[config.mk]
export PLATFORM = ihp-sg13g2
export DESIGN_NAME = modport_subordinate
export DESIGN_NICKNAME = d
export VERILOG_FILES = /design/src/rtl/modport_subordinate.sv
export SDC_FILE = /design/constraint.sdc
export NUM_CORES = 1
export LEC_CHECK = 0
export BUFFER_PORTS_ARGS = -buffer_cell sg13g2_buf_2
export CAP_MARGIN = 20
export CELL_PAD_IN_SITES_DETAIL_PLACEMENT = 0
export CELL_PAD_IN_SITES_GLOBAL_PLACEMENT = 1
export CORE_UTILIZATION = 53
export CTS_CLUSTER_DIAMETER = 150
export DETAILED_ROUTE_END_ITERATION = 7
export PLACE_DENSITY = 0.85
export SLEW_MARGIN = 20
export SYNTH_ARGS = -nofsm -noshare
export SYNTH_HDL_FRONTEND = slang
export SYNTH_SLANG_ARGS = --single-unit
[constraint.sdc]
create_clock -name aclk -period 1.75 [get_ports aclk]
set_clock_uncertainty 0.05 [all_clocks]
set_input_delay 0.175 -clock aclk [delete_from_list [all_inputs] [get_ports aclk]]
set_output_delay 0.175 -clock aclk [all_outputs]
set_load 0.005 [all_outputs]
[src/rtl/modport_subordinate.sv]
`default_nettype none
// +---------------------------------------------------------------------------+
// | modport_subordinate                                                       |
// | AXI4-lite subordinate fronting a word-addressed register bank.            |
// | Rev 1.0                                                                   |
// +---------------------------------------------------------------------------+
module modport_subordinate #(
  parameter int                    ADDR_WIDTH = 32,
  parameter int                    DATA_WIDTH = 32,
  parameter int                    NUM_REGS   = 16,
  parameter logic [ADDR_WIDTH-1:0] BASE_ADDR  = '0
) (
  input  logic                  aclk,
  input  logic                  aresetn,
  input  logic                  arvalid,
  output logic                  arready,
  input  logic [ADDR_WIDTH-1:0] araddr,
  output logic                  rvalid,
  input  logic                  rready,
  output logic [DATA_WIDTH-1:0] rdata,
  input  logic                  awvalid,
  output logic                  awready,
  input  logic [ADDR_WIDTH-1:0] awaddr,
  input  logic                  wvalid,
  output logic                  wready,
  input  logic [DATA_WIDTH-1:0] wdata,
  output logic                  bvalid,
  input  logic                  bready,
  output logic [2:0]            bresp
);

  localparam int c_BYTES = DATA_WIDTH / 8;
  localparam int c_OFFS  = $clog2(c_BYTES);
  localparam int c_IDXW  = $clog2(NUM_REGS);
  localparam int c_SPANW = c_OFFS + c_IDXW;

  localparam logic [2:0] c_RESP_OKAY   = 3'b000;
  localparam logic [2:0] c_RESP_SLVERR = 3'b010;

  typedef enum logic [0:0] {
    R_IDLE = 1'b0,
    R_RESP = 1'b1
  } rstate_t;

  logic [DATA_WIDTH-1:0] r_regs [NUM_REGS];

  // Read path
  rstate_t               r_rstate;
  rstate_t               w_rstate_nx;
  logic                  r_arready;
  logic                  r_rvalid;
  logic [DATA_WIDTH-1:0] r_rdata;
  logic                  w_ar_hs;
  logic                  w_r_hs;
  logic                  w_ar_hit;
  logic [c_IDXW-1:0]     w_ar_idx;

  // BASE_ADDR is aligned to the bank span, so the upper bits alone decide a hit
  // and the index is just the bits between the byte offset and the span.
  assign w_ar_hit = (araddr[ADDR_WIDTH-1:c_SPANW] == BASE_ADDR[ADDR_WIDTH-1:c_SPANW]);
  assign w_ar_idx = araddr[c_SPANW-1:c_OFFS];
  assign w_ar_hs  = arvalid & r_arready;
  assign w_r_hs   = r_rvalid & rready;

  always_comb begin
    w_rstate_nx = r_rstate;
    case (r_rstate)
      R_IDLE:  if (w_ar_hs) w_rstate_nx = R_RESP;
      R_RESP:  if (w_r_hs)  w_rstate_nx = R_IDLE;
      default: w_rstate_nx = R_IDLE;
    endcase
  end

  always_ff @(posedge aclk or negedge aresetn) begin
    if (!aresetn) begin
      r_rstate  <= R_IDLE;
      r_arready <= 1'b0;
      r_rvalid  <= 1'b0;
      r_rdata   <= '0;
    end else begin
      r_rstate  <= w_rstate_nx;
      r_arready <= (w_rstate_nx == R_IDLE);
      r_rvalid  <= (w_rstate_nx == R_RESP);
      if (w_ar_hs) r_rdata <= w_ar_hit ? r_regs[w_ar_idx] : '0;
    end
  end

  // Write path
  logic                  r_aw_held;
  logic                  r_w_held;
  logic [ADDR_WIDTH-1:0] r_awaddr;
  logic [DATA_WIDTH-1:0] r_wdata;
  logic                  r_awready;
  logic                  r_wready;
  logic                  r_bvalid;
  logic [2:0]            r_bresp;
  logic                  w_aw_hs;
  logic                  w_w_hs;
  logic                  w_b_hs;
  logic                  w_commit;
  logic [ADDR_WIDTH-1:0] w_wr_addr;
  logic [DATA_WIDTH-1:0] w_wr_data;
  logic                  w_wr_hit;
  logic [c_IDXW-1:0]     w_wr_idx;
  logic                  w_aw_held_nx;
  logic                  w_w_held_nx;
  logic                  w_bvalid_nx;

  assign w_aw_hs   = awvalid & r_awready;
  assign w_w_hs    = wvalid & r_wready;
  assign w_b_hs    = r_bvalid & bready;
  // A channel arriving this cycle pairs directly with one already held.
  assign w_commit  = (r_aw_held | w_aw_hs) & (r_w_held | w_w_hs);
  assign w_wr_addr = r_aw_held ? r_awaddr : awaddr;
  assign w_wr_data = r_w_held ? r_wdata : wdata;
  assign w_wr_hit  = (w_wr_addr[ADDR_WIDTH-1:c_SPANW] == BASE_ADDR[ADDR_WIDTH-1:c_SPANW]);
  assign w_wr_idx  = w_wr_addr[c_SPANW-1:c_OFFS];

  always_comb begin
    w_aw_held_nx = r_aw_held;
    w_w_held_nx  = r_w_held;
    w_bvalid_nx  = r_bvalid;
    if (w_aw_hs) w_aw_held_nx = 1'b1;
    if (w_w_hs)  w_w_held_nx  = 1'b1;
    if (w_commit) begin
      w_aw_held_nx = 1'b0;
      w_w_held_nx  = 1'b0;
      w_bvalid_nx  = 1'b1;
    end
    if (w_b_hs) w_bvalid_nx = 1'b0;
  end

  always_ff @(posedge aclk or negedge aresetn) begin
    if (!aresetn) begin
      r_aw_held <= 1'b0;
      r_w_held  <= 1'b0;
      r_awaddr  <= '0;
      r_wdata   <= '0;
      r_awready <= 1'b0;
      r_wready  <= 1'b0;
      r_bvalid  <= 1'b0;
      r_bresp   <= c_RESP_OKAY;
      for (int i = 0; i < NUM_REGS; i++) r_regs[i] <= '0;
    end else begin
      r_aw_held <= w_aw_held_nx;
      r_w_held  <= w_w_held_nx;
      r_bvalid  <= w_bvalid_nx;
      r_awready <= ~w_bvalid_nx & ~w_aw_held_nx;
      r_wready  <= ~w_bvalid_nx & ~w_w_held_nx;
      if (w_aw_hs) r_awaddr <= awaddr;
      if (w_w_hs)  r_wdata  <= wdata;
      if (w_commit) begin
        r_bresp <= w_wr_hit ? c_RESP_OKAY : c_RESP_SLVERR;
        if (w_wr_hit) r_regs[w_wr_idx] <= w_wr_data;
      end
    end
  end

  logic w_unused;
  assign w_unused = ^{araddr[c_OFFS-1:0], w_wr_addr[c_OFFS-1:0]};

  assign arready = r_arready;
  assign rvalid  = r_rvalid;
  assign rdata   = r_rdata;
  assign awready = r_awready;
  assign wready  = r_wready;
  assign bvalid  = r_bvalid;
  assign bresp   = r_bresp;

endmodule
`default_nettype wire

==> impl_metrics.csv <==
group,metric,value,unit
place,post-dp-hpwl,70.3,mm
final_layout,area_growth,16.0,%
clock_tree,insertion_delay,0.34,ns
clock_tree,ctsRootBufferMaster,"buf_16",
drt,drt-pass1-iter-count,5,
floorplan,die_y,348,um
clock_tree,cts_tree,"built",
critical_path,crit_type,"primary input to flip-flop",
drt,ant_nets,0,
sta,max_freq,585,MHz
power_and_ir_drop,powerDensity,601,nW/um^2
synthesis,ys_seq_area_share,57.8,%
global_route,grt_max_degree,17,
final_layout,final_common_cell,"dfrbpq_1",
global_route,busiest_layer,"Metal2",
critical_path,path_cells,"dlygate4sd3_1 -> buf_2 -> nor4_1 -> nand3_1 -> and2_1 -> buf_2 -> nor4_2 -> buf_1 -> buf_4 -> mux2_1",
floorplan,die_w,348,um
power_and_ir_drop,leakagePower,2830,nW
sta,layout_setup_ws,0.0412,ns
critical_path,r2r-end,"r_regs[454]",
drt,avgRoutedWirePerCell,41.7,um
floorplan,core,97000,sq um
critical_path,cp-end-kind,"flip-flop",
global_route,grt_util_all_layers,10.4,%
sta,maxSlewViolCount,0,
critical_path,cp.required,1.91,ns
floorplan,taps,0,
sta,finalSetupViolations,0,
place,io_buffers,136,
critical_path,r2r_cells,8,
sta,worst_slew_pin_slew,0.323,ns
synthesis,synthesis.area,52000,sq um
synthesis,synth-seq-cells,614,
clock_tree,cts_max_level,4,
critical_path,r2r_start,"r_awaddr[16]",
floorplan,die-area,121000,sq um
global_route,grtUsagemetal3,17.0,%
final_layout,final_cell_mix,"dfrbpq_1 (613), mux2_1 (606), buf_1 (267)",
sta,drv_fanout,1,
clock_tree,clk_path_buf_depth,3,
clock_tree,numClockSinks,614,
flow_run,maxCapViolCount,0,
synthesis,yosysWarnings,1,
place,gp_congestion,0.495,
min_path,min_path_type,"primary input to async pin",
critical_path,arrival,1.87,ns
final_layout,drive_above_1_share,18.5,%
sta,hold_viol,0,
critical_path,crit_family,"buffers and inverters",
final_layout,antennaDiodeCount,0,
sta,post-route-period-util,97.6,%
synthesis,ys.flop_type,"dfrbpq_1",
drt,vias,16800,
critical_path,reg2reg_setup_slack,0.09,ns
synthesis,synth_cells,1821,
drt,avgViaCountPerCell,7.17,
power_and_ir_drop,ir_worst_vdd,17100,uV
place,place_inst,2141,
critical_path,cp-start-kind,"primary input",
floorplan,start_util,53.6,%
global_route,grt_pass1_vias,18600,
outcome,violations,"max-fanout violations",
critical_path,crit_fanout,8,
floorplan,rows,82,
critical_path,cpMostUsedCell,"buf_2",
sta,max_slew_margin,87.1,%
drt,drtIter0Drc,781,
drt,drc,0,
global_route,antenna_found_initial,0,
sta,whs,0.0974,ns
sta,final.min_clock_period,1.71,ns
synthesis,syn_area_per_cell,28.6,sq um
final_layout,final_cell_count_no_fill,2346,
global_route,grt_pass1_wl,146,mm
critical_path,max_stage_delay,0.37,ns
final_layout,n_fill_cell,4224,
global_route,use_metal4,0.139,%
critical_path,critPathBufInv,5,
drt,routed_wl,97.8,mm
clock_tree,numCtsBuffers,94,
sta,rsz0062_at_grt,"yes",
clock_tree,path_clk_slew,0.02,ns
global_route,grt-ovfl-total,0,
place,dp_slack,-0.0411,ns
floorplan,design.portCount,143,
synthesis,ys_types,28,
outcome,status,"finished, violations left",
final_layout,nNetsFinal,2447,
critical_path,worst_path_max_delay_cell,"dlygate4sd3_1",
global_route,use_metal2,24.9,%
[layer usage]
| metal | vias up | routed length (um) | part of all wire [%] |
|---|---|---|---|
| Metal5 | - | 0 | 0 |
| Metal4 | 0 | 1440 | 1.5 |
| Metal3 | 181 | 44100 | 45 |
| Metal2 | 8214 | 52300 | 54 |
| Metal1 | 8422 | - | - |
[cells in the mapped netlist (7+ instances only)]
cell type | n | share of area, %
nand2_1 | 38 | 0.53
buf_8 | 35 | 1.6
mux2_1 | 607 | 21
o21ai_1 | 39 | 0.68
nor2_1 | 7 | 0.098
nor4_1 | 7 | 0.15
a22oi_1 | 69 | 1.4
and2_1 | 36 | 0.63
buf_1 | 114 | 1.6
buf_16 | 28 | 2.4
nor4_2 | 24 | 1.0
nor2b_1 | 8 | 0.14
buf_2 | 23 | 0.40
buf_4 | 10 | 0.28
mux4_1 | 128 | 9.4
dfrbpq_1 | 614 | 58
[through the flow]
stage | utilization [%] | instance area [sq um] | power, mW | TNS, ns
floorplan | - | 52000 | 22.8 | 0
global placement | 56.0 | 54300 | 23.9 | -0.220
detailed placement | 56.0 | 54300 | 24.1 | -1.77
CTS | 61.6 | 59800 | 36.2 | 0
global route | 62.2 | 60300 | 37.1 | -0.0928
finish | 62.2 | 60300 | 36.3 | 0
[where the power goes]
part	switching, mW	internal [mW]
Clock	4.09	8.05
Combinational	2.01	1.69
Sequential	0.324	20.1
Total	6.42	29.8
[timing repair]
action / 4_1_cts / 5_1_grt
hold buffers: 65 / 0
endpoints found under the setup margin: 3 / 382
setup buffers: 0 / 42
resized for setup: 1 / 33
endpoints found under the hold margin: 67 / 0
pin swaps: 0 / 13
[cells by family after synthesis]
family | after synthesis | share of synthesized area, %
other | 1 | 0.0140
multiplexers | 735 | 30.6
AO/OA/AOI/OAI | 111 | 2.17
flip-flops | 614 | 57.8
AND/OR/NAND/NOR | 145 | 3.07
buffers and inverters | 215 | 6.35
[state kept, by name, indices dropped and copies added, names as in the netlist, 30 cells and up]
| name | count |
|---|---|
| r_awaddr | 30 |
| r_regs | 512 |
| r_wdata | 32 |
| rdata | 32 |
[cell type report]
cell class | instances | area (sq um) | area share [%]
Sequential cell | 614 | 30100 | 49.9
Inverter | 5 | 27.2 | 0.0451
Clock buffer | 97 | 4400 | 7.29
Timing Repair Buffer | 636 | 7170 | 11.9
Multi-Input combinational cell | 991 | 18600 | 30.9
Tie cell | 2 | 14.5 | 0.0241
Clock inverter | 1 | 7.26 | 0.0120
[worst max path at each step]
stage	from	slack [ns]	to	cells after the start
6_report	awaddr[22]	0.04	r_regs[454]	10
5_1_grt	r_awaddr[16]	-0.01	r_regs[471]	8
4_1_cts	r_awaddr[9]	0.002	r_regs[325]	8
3_5_place_dp	awaddr[8]	-0.04	r_regs[336]	9
3_3_place_gp	awaddr[8]	-0.02	r_regs[347]	9
2_1_floorplan	r_awaddr[6]	0.30	r_regs[481]	9
Note: power is estimated with default switching activity, not from simulation.
